`src/rtl/score_counter_bcd.sv`:
```
// Up/down score counter with synchronised button edge detection, saturate/wrap limits
// and registered two-digit BCD outputs that always match the binary count.
module score_counter_bcd #(
    parameter int BW          = 7,
    parameter int MAX_VAL     = 99,
    parameter int SYNC_STAGES = 2
) (
    input  logic          clk_i,
    input  logic          rst_i,
    input  logic          up_i,
    input  logic          down_i,
    input  logic          clr_i,
    input  logic          wrap_i,
    output logic [BW-1:0] count_o,
    output logic [3:0]    tens_o,
    output logic [3:0]    ones_o,
    output logic          at_max_o,
    output logic          at_min_o,
    output logic          limit_o
);

    localparam logic [BW-1:0] MAX_C    = BW'(MAX_VAL);
    localparam logic [3:0]    MAX_TENS = 4'(MAX_VAL / 10);
    localparam logic [3:0]    MAX_ONES = 4'(MAX_VAL % 10);
    localparam int            WARM     = SYNC_STAGES + 1;
    localparam int            WW       = $clog2(WARM + 1);
    localparam logic [WW-1:0] WARM_C   = WW'(WARM);

    logic [SYNC_STAGES-1:0] r_up_sync;
    logic [SYNC_STAGES-1:0] r_dn_sync;
    logic                   r_up_prev;
    logic                   r_dn_prev;
    logic [WW-1:0]          r_warm;
    logic [BW-1:0]          r_count;
    logic [3:0]             r_tens;
    logic [3:0]             r_ones;
    logic                   r_limit;

    logic                   w_ready;
    logic                   w_step_up;
    logic                   w_step_dn;
    logic [BW-1:0]          w_count_nxt;
    logic [3:0]             w_tens_nxt;
    logic [3:0]             w_ones_nxt;
    logic                   w_limit_nxt;

    // Synchronisers and edge-detect history run unconditionally, including during clear.
    // NOTE: sequential state uses non-blocking assignments so every flop samples pre-edge values.
    always_ff @(posedge clk_i or negedge rst_i) begin
        if (!rst_i) begin
            r_up_sync <= '0;
            r_dn_sync <= '0;
            r_up_prev <= 1'b0;
            r_dn_prev <= 1'b0;
        end else begin
            r_up_sync <= {r_up_sync[SYNC_STAGES-2:0], up_i};
            r_dn_sync <= {r_dn_sync[SYNC_STAGES-2:0], down_i};
            r_up_prev <= r_up_sync[SYNC_STAGES-1];
            r_dn_prev <= r_dn_sync[SYNC_STAGES-1];
        end
    end

    // After reset the pipeline refills from zero; a button held through reset would look like
    // a fresh edge, so steps stay masked until the prev-flops have caught up with the input.
    always_ff @(posedge clk_i or negedge rst_i) begin
        if (!rst_i) begin
            r_warm <= '0;
        end else if (r_warm != WARM_C) begin
            r_warm <= r_warm + WW'(1);
        end
    end

    assign w_ready   = (r_warm == WARM_C);
    assign w_step_up = w_ready & r_up_sync[SYNC_STAGES-1] & ~r_up_prev;
    assign w_step_dn = w_ready & r_dn_sync[SYNC_STAGES-1] & ~r_dn_prev;

    // NOTE: every output of this block gets a default first, so no latch can be inferred.
    always_comb begin
        w_count_nxt = r_count;
        w_tens_nxt  = r_tens;
        w_ones_nxt  = r_ones;
        w_limit_nxt = 1'b0;
        if (clr_i) begin
            w_count_nxt = '0;
            w_tens_nxt  = 4'd0;
            w_ones_nxt  = 4'd0;
        end else if (w_step_up && w_step_dn) begin
            w_limit_nxt = 1'b0;
        end else if (w_step_up) begin
            if (r_count == MAX_C) begin
                w_limit_nxt = 1'b1;
                if (wrap_i) begin
                    w_count_nxt = '0;
                    w_tens_nxt  = 4'd0;
                    w_ones_nxt  = 4'd0;
                end
            end else begin
                w_count_nxt = r_count + BW'(1);
                if (r_ones == 4'd9) begin
                    w_ones_nxt = 4'd0;
                    w_tens_nxt = r_tens + 4'd1;
                end else begin
                    w_ones_nxt = r_ones + 4'd1;
                end
            end
        end else if (w_step_dn) begin
            if (r_count == '0) begin
                w_limit_nxt = 1'b1;
                if (wrap_i) begin
                    w_count_nxt = MAX_C;
                    w_tens_nxt  = MAX_TENS;
                    w_ones_nxt  = MAX_ONES;
                end
            end else begin
                w_count_nxt = r_count - BW'(1);
                if (r_ones == 4'd0) begin
                    w_ones_nxt = 4'd9;
                    w_tens_nxt = r_tens - 4'd1;
                end else begin
                    w_ones_nxt = r_ones - 4'd1;
                end
            end
        end
    end

    always_ff @(posedge clk_i or negedge rst_i) begin
        if (!rst_i) begin
            r_count <= '0;
            r_tens  <= 4'd0;
            r_ones  <= 4'd0;
            r_limit <= 1'b0;
        end else begin
            r_count <= w_count_nxt;
            r_tens  <= w_tens_nxt;
            r_ones  <= w_ones_nxt;
            r_limit <= w_limit_nxt;
        end
    end

    assign count_o  = r_count;
    assign tens_o   = r_tens;
    assign ones_o   = r_ones;
    assign limit_o  = r_limit;
    assign at_max_o = (r_count == MAX_C);
    assign at_min_o = (r_count == '0);

endmodule
```
`config.mk`:
```
export PLATFORM = ihp-sg13g2
export DESIGN_NAME = score_counter_bcd
export DESIGN_NICKNAME = d
export VERILOG_FILES = /design/src/rtl/score_counter_bcd.sv
export SDC_FILE = /design/constraint.sdc
export NUM_CORES = 1
export LEC_CHECK = 0
export BUFFER_PORTS_ARGS = -buffer_cell sg13g2_buf_4
export CORE_MARGIN = 35
export CORE_UTILIZATION = 44
export DETAILED_ROUTE_END_ITERATION = 8
export GPL_ROUTABILITY_DRIVEN = 0
export PLACE_DENSITY = 0.76
export SYNTH_ARGS = -nofsm -noshare
export SYNTH_HDL_FRONTEND = slang
export SYNTH_SLANG_ARGS = --single-unit
```
`constraint.sdc`:
```
create_clock -name clk_i -period 1.2 [get_ports clk_i]
set_input_delay 0.12 -clock clk_i [delete_from_list [all_inputs] [get_ports clk_i]]
set_output_delay 0.12 -clock clk_i [all_outputs]
set_load 0.05 [all_outputs]
```
**Word level (Yosys, flattened, before mapping)**

Cells that the tools add are included.

- Bits in latches: 0
- ROM bits: 0
- Output and inout bits: 18
- Bits in writable memories: 0
- Memories kept: 0
- Register bits after elaboration: 24
- Bits of input ports: 6

- Multiply operators: 0
- Multiplexer cells: 32
- Equal/unequal tests: 8
- $add $sub $neg: 7
- Order comparisons: 0
- Shift operators: 0
- Divide/modulo/power cells: 0
- Bitwise gates (word level): 6
- Reductions and logical operators: 7

Operators by type and width:

| cell | count |
|---|---|
| $mux W4 | 18 |
| $mux W7 | 8 |
| $add A4 B1 Y4 const B | 2 |
| $ne A4 B3 Y1 const B | 2 |
| $sub A4 B1 Y4 const B | 2 |
| $add A7 B1 Y7 const B | 1 |
| $eq A7 B7 Y1 const B | 1 |
| $logic_not A7 Y1 | 1 |
| $sub A7 B1 Y7 const B | 1 |
| $mux W1 | 6 |
| $reduce_and A6 Y1 | 1 |
| $and A1 B1 Y1 | 4 |
| $eq A4 B4 Y1 const B | 1 |
| $logic_not A4 Y1 | 1 |
| $ne A2 B2 Y1 const B | 2 |
| $ne A4 B4 Y1 const B | 1 |
| $reduce_and A4 Y1 | 1 |
| $reduce_bool A4 Y1 | 1 |
| $reduce_bool A3 Y1 | 1 |
| $add A2 B1 Y2 const B | 1 |
| $eq A2 B2 Y1 const B | 1 |
| $not A1 Y1 | 2 |
| $logic_and A1 B1 Y1 | 1 |

**Logic depth before layout (Yosys ltp)**

Gate-level depths: netlist of run 1.

- Depth after elaboration: 7
- Depth in mapped cells: 9

**Least setup slack after synthesis of run 1**

Ideal clock, no wire load.

- Path kind: register to register
- From: reg r_count[0] (netlist: count_o[0])
- To: reg r_ones[2] (netlist: ones_o[2])
- Setup slack: -0.263 ns
- Setup time: 0.126 ns
- Cell stages (with the launch flop): 10
- Data arrival time: 1.337 ns
- Clock period less this slack: 1.463 ns
- Path buffers: 2
- Cell sequence: dfrbpq_1 buf_2 and2_1 nand4_1 buf_4 inv_4 nor2_2 a221oi_1 or3_1 a21oi_1

RTL lines:

| what | line | source |
|---|---|---|
| from (decl) | 34 | `logic [BW-1:0] r_count;` |
| from (signal assigned) | 133 | `r_count <= w_count_nxt;` |
| $eq A7 B7 Y1 * | n/a |  |
| net at_max_o | 17 | `output logic at_max_o,` |
| $mux W4 | 90 | `if (r_count == MAX_C) begin` |
| $mux W4 | 89 | `end else if (w_step_up) begin` |
| $mux W4 | 87 | `end else if (w_step_up && w_step_dn) begin` |
| $mux W4 | 83 | `if (clr_i) begin` |
| to (signal assigned) | 135 | `r_ones <= w_ones_nxt;` |
| to (decl) | 36 | `logic [3:0] r_ones;` |

Mark *: on every way through the listed nets, which the timed path passes. The rest lies on a longest branch. The select of a mux whose other input is x is not followed.
A chain may end at the register's enable or synchronous reset.

**Final worst setup path of run 1**

- From: reg r_count[1] (netlist: count_o[1])
- To: reg r_tens[1] (netlist: tens_o[1])

- Longest elaborated chain between the ends: 6

RTL lines:

| what | line | source |
|---|---|---|
| $logic_not A7 Y1 | 107 | `if (r_count == '0) begin` |
| $mux W4 | 107 |  |
| $mux W4 | 106 | `end else if (w_step_dn) begin` |
| $mux W4 | 89 |  |
| $mux W4 | 87 |  |
| $mux W4 | 83 |  |
| to (signal assigned) | 134 | `r_tens <= w_tens_nxt;` |
| to (decl) | 35 | `logic [3:0] r_tens;` |

Parallel ways exist; a longest one is shown, timed or not. The select of a mux whose other input is x is not followed.

==> impl_metrics.toml, run 1 <==
[routing]
drt_iter0_markers = 94
firstDrtPassIters = 4
route.metal4.wl_um = 228
wl_per_cell_um = 23.7
vias = 1723
viasPerCell = 6.13
drc = 0
final_antenna_net_count = 0
drt_wl_total_um = 6660
dr_wl_metal3_um = 2900
wl_metal2_um = 3530

[sta]
skew_ns = 0.00955
fin_crit_sh_pct = 102
fin_crit_ns = 1.23
worst_slew_pin_slew_ns = 0.261
drv_fanout = 0
drv_slew = 0
worst_slack_ns = -0.0280
timing.hold.ws_ns = 0.0157
rsz0062_at_grt = "yes"
finalSetupViolCount = 8
relSlewSlack_pct = 89.6
fmax_mhz = 814
hold_viol = 0

[worst_setup_path]
critPathLaunch = "count_o[1]"
crit_chain = "and2_1 > nand4_1 > buf_8 > a21oi_2 > a21o_2 > buf_8 > or3_1 > a21o_1"
crit_path_max_fanout = 7
worstReg2RegStart = "count_o[1]"
worstSetupEndpointType = "flip-flop"
cpPeakStageDelay_ns = 0.21
required_ns = 1.28
cp.arrival_ns = 1.30
cp_slowest_cell = "dfrbpq_2"
cp-start-kind = "flip-flop"
crit_path_frequent_cell = "buf_8"
r2r_setup_slack_ns = -0.03
worstSetupPathType = "reg2reg"

[global_routing]
grt_max_degree = 9
grt.overflow.total = 0
grt_pass1_vias = 1624
gr-usage-all-layers_pct = 3.66
antenna_found_initial = 0
grt_first_pass_wirelength_um = 10100

[run_status]
failed_checks = "negative setup slack"
status = "finished, violations left"

[synthesis]
ys_ff_latch = 24
synth_cell_types = 34
synth.avg_cell_area_sq_um = 14.5
syn-num-nets = 211
netlist_area_sq_um = 2970
ys_warn_count = 1
syn-instance-count = 205
seq_area_frac_synth_pct = 39.6

[finish]
layout-drive-gt1-share_pct = 28.1
final_net_count = 286
diodes = 0
post-route-util_pct = 59.9
area_delta_synth_final_pct = 31.3
postLayoutCellArea_sq_um = 3900
n_fill_cell = 374

[pwr]
total_power_uw = 2660
ir_worst_vdd_uv = 4820
power_density_nw_per_um2 = 682
intPower_uw = 1820
clkPwrFrac_pct = 13.8
p_sw_share_pct = 31.5
combinationalPowerShare_pct = 40.1
p_sw_uw = 839
p_leak_uw = 0.186
p_seq_share_pct = 46.1

[die]
ios = 24
start_util_pct = 45.6
rows = 21
tap_cells = 0
fp.dieW_um = 152
die_area_sq_um = 23200
core_area_sq_um = 6520
die_height_um = 152

[cts]
cts_buffers = 5
cts.clk_slew.worst_paths_ns = 0.05
clock_sinks = 24
h-tree-depth = 2
cts_tree = "done"
root_buffer = "buf_4"
clock_latency_ns = 0.20
clock_path_buffers = 2

[worst_hold_path]
holdCritPathClass = "in2reg"
min_from = "up_i"

[place]
hpwlAfterDp_um = 5110
placed_area_sq_um = 3590
portBuffers = 23
place_ws_ns = -0.100

[flow_run]
maxCapViolations = 0
metal layers:
metal	GRT usage (%)	vias up	part of all wire, %
Metal5	0	-	0
Metal4	0	0	3.4
Metal3	5.80	47	44
Metal2	9.20	784	53
Metal1	-	892	-
critical path, delay by kind of cell, from the launching register on:
kind                   cells  cell delay (ns)
buffers and inverters      2             0.23
AOI/OAI and AO/OA          3             0.35
and+or+nand+nor            3             0.33
DFF                        1             0.21
area by class of cell:
| class | instances | area, sq um | area share, % |
|---|---|---|---|
| multi-input combinational | 152 | 1570 | 40.2 |
| timing repair buffer | 85 | 973 | 24.9 |
| inverter | 12 | 78.0 | 2.00 |
| clock buffer | 8 | 94.3 | 2.42 |
| sequential | 24 | 1190 | 30.5 |
Yosys cell counts:
| master | n | area [sq um] |
|---|---|---|
| and3_1 | 1 | 12.7 |
| nor2b_1 | 5 | 45.4 |
| nand3b_1 | 4 | 50.8 |
| a21o_2 | 1 | 14.5 |
| buf_2 | 2 | 18.1 |
| or2_1 | 2 | 18.1 |
| nor3_1 | 6 | 54.4 |
| a22oi_1 | 5 | 54.2 |
| xnor2_1 | 2 | 29.0 |
| nand2_2 | 3 | 32.7 |
| nand3_1 | 12 | 109 |
| mux4_1 | 1 | 38.1 |
| a21oi_1 | 19 | 172 |
| a21o_1 | 2 | 25.4 |
| buf_8 | 5 | 118 |
| inv_1 | 11 | 59.9 |
| or4_1 | 2 | 29.0 |
| nor2_2 | 1 | 10.9 |
| nor2_1 | 12 | 87.1 |
| a221oi_1 | 7 | 102 |
| buf_1 | 9 | 65.3 |
| nor3_2 | 1 | 16.3 |
| nor4_1 | 2 | 21.8 |
| nor4_2 | 1 | 21.8 |
| a21oi_2 | 1 | 14.5 |
| o21ai_1 | 24 | 218 |
| nand4_1 | 4 | 43.5 |
| nand2b_1 | 9 | 81.6 |
| or3_1 | 2 | 25.4 |
| inv_4 | 1 | 10.9 |
| dfrbpq_1 | 24 | 1180 |
| and2_1 | 8 | 72.6 |
| nand2_1 | 15 | 109 |
| buf_4 | 1 | 14.5 |
power by group through the flow:
stage | combinational (uW) | sequential [uW] | clock [uW]
after detailed placement | 985 | 1240 | 0
after CTS | 1030 | 1230 | 374
after global placement | 977 | 1240 | 0
after floorplan | 548 | 1350 | 0
after global routing | 1150 | 1230 | 401
final | 1070 | 1230 | 367
repair_timing:
item,in CTS,in global routing
pin swaps,15,9
hold buffers,0,1
setup buffers,8,1
endpoints found under the setup margin,13,17
hold endpoints to repair,0,1
gates resized for setup,11,14
worst paths after layout:
check / endpoint / depth (start not counted)
hold / removal: r_up_sync[0] / 1
setup reg to reg: tens_o[1] / 8
setup / recovery: tens_o[1] / 8
max in group asynchronous: tens_o[2] / 2
hold reg to reg: r_dn_sync[1] / 0
min in group asynchronous: r_up_prev / 2
cell usage in the layout, fill, tap and decap left out, types with 5 or more instances in the layout:
master,instances
buf_2,14
dfrbpq_2,7
a22oi_1,5
dfrbpq_1,17
and2_1,7
nand3_1,12
a221oi_1,7
buf_1,40
nor3_1,5
buf_4,29
inv_1,11
nand2_1,13
nand2_2,5
buf_8,9
o21ai_1,24
nand2b_1,9
a21oi_1,17
nor2_1,10
stage by stage:
step / setup TNS (ns) / std cells
2_1_floorplan: -0.963 / 205
3_3_place_gp: -0.313 / 263
3_5_place_dp: -0.538 / 263
4_1_cts: -0.0800 / 279
5_1_grt: -1.03 / 281
6_report: -0.0782 / 281
flip-flops by register name, summed over array words and instances, names as in the netlist:
signal / cells
tens_o: 4
r_up_sync: 2
limit_o: 1
r_dn_sync: 2
count_o: 7
r_warm: 2
r_up_prev: 1
r_dn_prev: 1
ones_o: 4
cells by family (layout without fill, tap and decap cells):
group	after synthesis	in the layout	synth area share [%]
AOI/OAI and AO/OA	59	59	20.2
xor gates and xnor gates	2	2	0.977
muxes	1	1	1.28
buffers and inverters	29	105	9.65
DFF	24	24	39.6
and+or+nand+nor	90	90	28.3
(Power assumes the default switching activity.)
==> run 2, diff against run 1 <==
ABC_AREA = 1   (was default)
PLACE_DENSITY = 0.77   (was 0.76)
==> impl_metrics.toml, run 2 <==
[cts]
cts_buffers = 5
cts_tree = "done"
h-tree-depth = 2
root_buffer = "buf_4"
clock_path_buffers = 2
cts.clk_slew.worst_paths_ns = 0.05
clock_latency_ns = 0.20
clock_sinks = 24

[synthesis]
ys_top_cells_by_area = "dfrbpq_1 (46%), nand2_1 (14%), nand3_1 (7.1%)"
netlist_area_sq_um = 2540
ys_ff_latch = 24
synthFlopType = "dfrbpq_1"
yosysMostFrequentCell = "nand2_1"
synth.avg_cell_area_sq_um = 13.8
yosys.area.top_type_share_pct = 46.3
seq_area_frac_synth_pct = 46.3
yosys.area.top_type = "dfrbpq_1"
synth_cell_types = 21
ys_warn_count = 1
syn-instance-count = 184
synthTopCellsByCount = "nand2_1 (49), dfrbpq_1 (24), nand3_1 (20), inv_1 (19), o21ai_1 (18)"
syn-num-nets = 190

[routing]
drt_wl_total_um = 5340
firstDrtPassIters = 4
wl_per_cell_um = 21.5
vias = 1381
wl_metal2_um = 2880
drc = 0
viasPerCell = 5.57
route.metal4.wl_um = 94
final_antenna_net_count = 0
dr_wl_metal3_um = 2370
drt_iter0_markers = 26

[place]
hpwlAfterDp_um = 4140
portBuffers = 23

[global_routing]
gr-usage-all-layers_pct = 3.34
grt_pass1_vias = 1352
grt.overflow.total = 0
antenna_found_initial = 0
grt_first_pass_wirelength_um = 8010
grt_max_degree = 9

[pwr]
total_power_uw = 3250
power_density_nw_per_um2 = 971
p_leak_uw = 0.153
ir_worst_vdd_uv = 7580

[die]
die_area_sq_um = 21300
start_util_pct = 46.6
fp.dieW_um = 146
ios = 24
rows = 19
core_area_sq_um = 5450
tap_cells = 0
die_height_um = 146

[run_status]
status = "finished clean"

[finish]
final_net_count = 253
post-route-util_pct = 61.5
mostFrequentLayoutCell = "nand2_1"
layout-drive-gt1-share_pct = 26.2
diodes = 0
final_cell_mix = "nand2_1 (43), buf_4 (28), buf_1 (28)"
area_delta_synth_final_pct = 31.8
largest_reg_flops = 7

[sta]
finalSetupViolCount = 0
rsz0062_at_grt = "yes"
fmax_mhz = 836
setup_tns_ns = 0
fin_crit_ns = 1.20
worst_slew_pin_slew_ns = 0.246
hold_viol = 0
relSlewSlack_pct = 90.2
skew_ns = 0.00360
fin_crit_sh_pct = 99.6
drv_slew = 0
drv_fanout = 0

[worst_setup_path]
worstSetupEndpointType = "flip-flop"
cpPeakStageDelay_ns = 0.21
crit_path_max_fanout = 6
crit_family = "simple AND/OR/NAND/NOR gates"
cp.arrival_ns = 1.26
cp_num_buf_inv = 2
cp.depth = 10
cp-start-kind = "flip-flop"
r2r_setup_slack_ns = 0.004
required_ns = 1.27
worstSetupPathType = "reg2reg"
rr_worst_depth = 10
crit_chain = "inv_1 > nand3_1 > nor2_2 > nor2_2 > nor2_2 > nand2_2 > nand2_2 > nand2_2 > buf_8 > o21ai_1"
cp_slowest_cell = "dfrbpq_2"

[worst_hold_path]
hold_depth = 2
holdCritPathClass = "in2reg"

[flow_run]
maxCapViolations = 0
==> run 2: cell families (layout without fill, tap and decap cells) <==
family	Yosys count	after routing	share of synthesized area, %
AND/OR/NAND/NOR	103	103	33.4
AO/OA/AOI/OAI	27	27	10.1
flip-flops	24	24	46.3
buffers and inverters	21	85	5.07
XOR/XNOR	9	9	5.14
==> run 2: repair_timing <==
| item | CTS | global route |
|---|---|---|
| endpoints found under the hold margin | 2 | 0 |
| hold buffers | 2 | 0 |
| setup endpoints to repair | 5 | 15 |
| gates resized for setup | 1 | 18 |
| cloned | 0 | 0 |
| pin swaps | 0 | 7 |
| setup buffers | 0 | 9 |
==> run 2: per-stage QoR <==
stage | instances | hold WS, ns | area [sq um] | setup slack, ns
CTS | 239 | 0.0535 | 3190 | 0.00232
detailed placement | 229 | 0.184 | 3060 | 0.00467
global route | 248 | 0.0502 | 3350 | -0.0872
finish | 248 | 0.0633 | 3350 | 0.00422
global placement | 229 | 0.184 | 3060 | 0.0281
floorplan | 184 | 0.152 | 2570 | -0.145
==> run 2: final timing paths <==
path | start | to
min reg2reg | r_dn_sync[0] | r_dn_sync[1]
max | count_o[4] | count_o[2]
max in group asynchronous | rst_i | ones_o[3]
min in group asynchronous | rst_i | r_up_sync[0]
min | clr_i | limit_o
max reg2reg | count_o[4] | count_o[2]
==> run 2: metal layers <==
| layer | track usage [%] | part of all wire [%] |
|---|---|---|
| Metal5 | 0 | 0 |
| Metal4 | 0 | 1.8 |
| Metal3 | 5.40 | 44 |
| Metal2 | 8.24 | 54 |
==> run 2: power breakdown <==
part           switching [uW]  internal [uW]
sequential                112           1290
clock                     190            182
combinational             890            585
==> run 2: area by class of cell <==
type,count,area (sq um)
fillers,301,2100
multi-input cells,139,1270
flip-flops and latches,24,1190
repair buffers,57,670
inverters,20,122
clock buffers,8,94.3
==> run 2: worst register-to-register path: cells and delay by family (launching register included) <==
kind                   cells  stage delay, ns
AO/OA/AOI/OAI              1            0.08
buffers and inverters      2            0.19
flip-flops                 1            0.21
AND/OR/NAND/NOR            7            0.59
==> run 3, diff against run 2 <==
PLACE_DENSITY = 0.74   (was 0.77)
clock period = 1.5 ns   (was 1.2 ns; I/O delays follow)
==> impl_metrics.toml, run 3 (same netlist as run 2, synthesis figures left out) <==
[run_status]
status = "finished clean"

[cts]
root_buffer = "buf_4"
clock_path_buffers = 2
h-tree-depth = 2
clock_latency_ns = 0.20
ctsHoldBuffers = 0
clock_sinks = 24
cts_buffers = 5
cts.clk_slew.worst_paths_ns = 0.05
cts_tree = "done"

[global_routing]
grt_pass1_vias = 1317
grt_max_degree = 9
antenna_found_initial = 0
grt_first_pass_wirelength_um = 7750
grt.overflow.total = 0
gr-usage-all-layers_pct = 3.14

[sta]
skew_ns = 0.00690
drv_fanout = 0
fmax_mhz = 743
fin_crit_sh_pct = 89.7
worst_slew_pin_slew_ns = 0.220
hold_viol = 0
finalSetupViolCount = 0
relSlewSlack_pct = 91.2
fin_crit_ns = 1.35
rsz0062_at_grt = "no"
setup_tns_ns = 0
drv_slew = 0

[worst_setup_path]
cpPeakStageDelay_ns = 0.25
cp_num_buf_inv = 1
required_ns = 1.57
crit_chain = "nor2_1 > nand2_2 > nor2_2 > nor2_2 > nor2_2 > nand2_2 > nand2_2 > nand2_2 > buf_1 > o21ai_1"
cp.arrival_ns = 1.41
crit_family = "simple AND/OR/NAND/NOR gates"
crit_path_max_fanout = 8
cp_slowest_cell = "dfrbpq_1"
crit_path_frequent_cell = "nand2_2"
worstSetupEndpointType = "flip-flop"
worstSetupPathType = "reg2reg"
cp-start-kind = "flip-flop"

[finish]
n_fill_cell = 319
seqCellArea_sq_um = 1180
diodes = 0
final_net_count = 234
mostFrequentLayoutCell = "nand2_1"
largest_reg_flops = 7
final_cells = 229
layout-drive-gt1-share_pct = 19.7
final_cell_mix = "nand2_1 (48), buf_4 (29), dfrbpq_1 (23)"
area_delta_synth_final_pct = 21.4
multiInputGateArea_sq_um = 1240

[worst_hold_path]
holdCritPathClass = "in2reg"

[place]
portBuffers = 23
dp_cells = 216
hpwlAfterDp_um = 3970

[routing]
vias = 1316
viasPerCell = 5.75
drt_iter0_markers = 41
dr_wl_metal3_um = 2250
wl_per_cell_um = 21.6
wl_metal2_um = 2580
drc = 0
drt_wl_total_um = 4940
route.metal4.wl_um = 111
final_antenna_net_count = 0
firstDrtPassIters = 4

[die]
die_area_sq_um = 21300
core_area_sq_um = 5450
ios = 24
start_util_pct = 46.6
die_height_um = 146
fp.dieW_um = 146
rows = 19
tap_cells = 0

[pwr]
p_leak_uw = 0.163
ir_worst_vdd_uv = 8690
power_density_nw_per_um2 = 819

[flow_run]
maxCapViolations = 0
==> run 3: cell types whose count changed in the layout (fill, tap and decap cells not counted), sizes merged <==
cell / delta
buf: -17
dlygate4sd3: -2
==> run 3: final timing paths <==
path	start	to	slack (ns)	depth (start not counted)
worst max-delay path	count_o[2]	count_o[5]	0.15	10
worst min-delay path	up_i	r_up_sync[0]	0.04	1
worst max register to register	count_o[2]	count_o[5]	0.15	10
worst min register to register	r_dn_sync[0]	r_dn_sync[1]	0.20	0
max in group asynchronous	rst_i	ones_o[2]	1.05	2
min in group asynchronous	rst_i	r_warm[1]	0.16	1
==> run 3: routing by layer <==
metal / track usage (%) / share of wire, % / vias to the layer above
Metal3: 5.30 / 46 / 22
Metal1: - / - / 705
Metal4: 0 / 2.2 / 0
Metal2: 7.46 / 52 / 589
Metal5: 0 / 0 / -
==> run 3: area by class of cell <==
type	count	area share (%)
multi-input combinational	139	40.3
sequential	24	38.2
clock buffer	8	3.06
timing repair buffer	38	14.6
inverter	20	3.83
==> run 3: metrics by stage <==
step	power (uW)	setup WS, ns	utilization [%]	area (sq um)	hold WS (ns)
after floorplan	1850	0.00366	-	2550	0.182
after global placement	2200	0.117	53.9	2940	0.186
after detailed placement	2200	0.109	53.9	2940	0.185
after CTS	2490	0.0818	55.7	3030	0.0374
after global routing	2680	0.00955	56.6	3080	0.0249
final	2530	0.155	56.6	3080	0.0442
==> run 3: what timing repair did <==
item	in CTS	in global routing
setup buffers	0	5
setup endpoints to repair	0	15
gates resized for setup	0	3
==> run 3: power by group <==
group / internal (uW) / switching (uW)
logic: 436 / 669
registers: 1030 / 105
clock network: 145 / 144
total: 1610 / 918
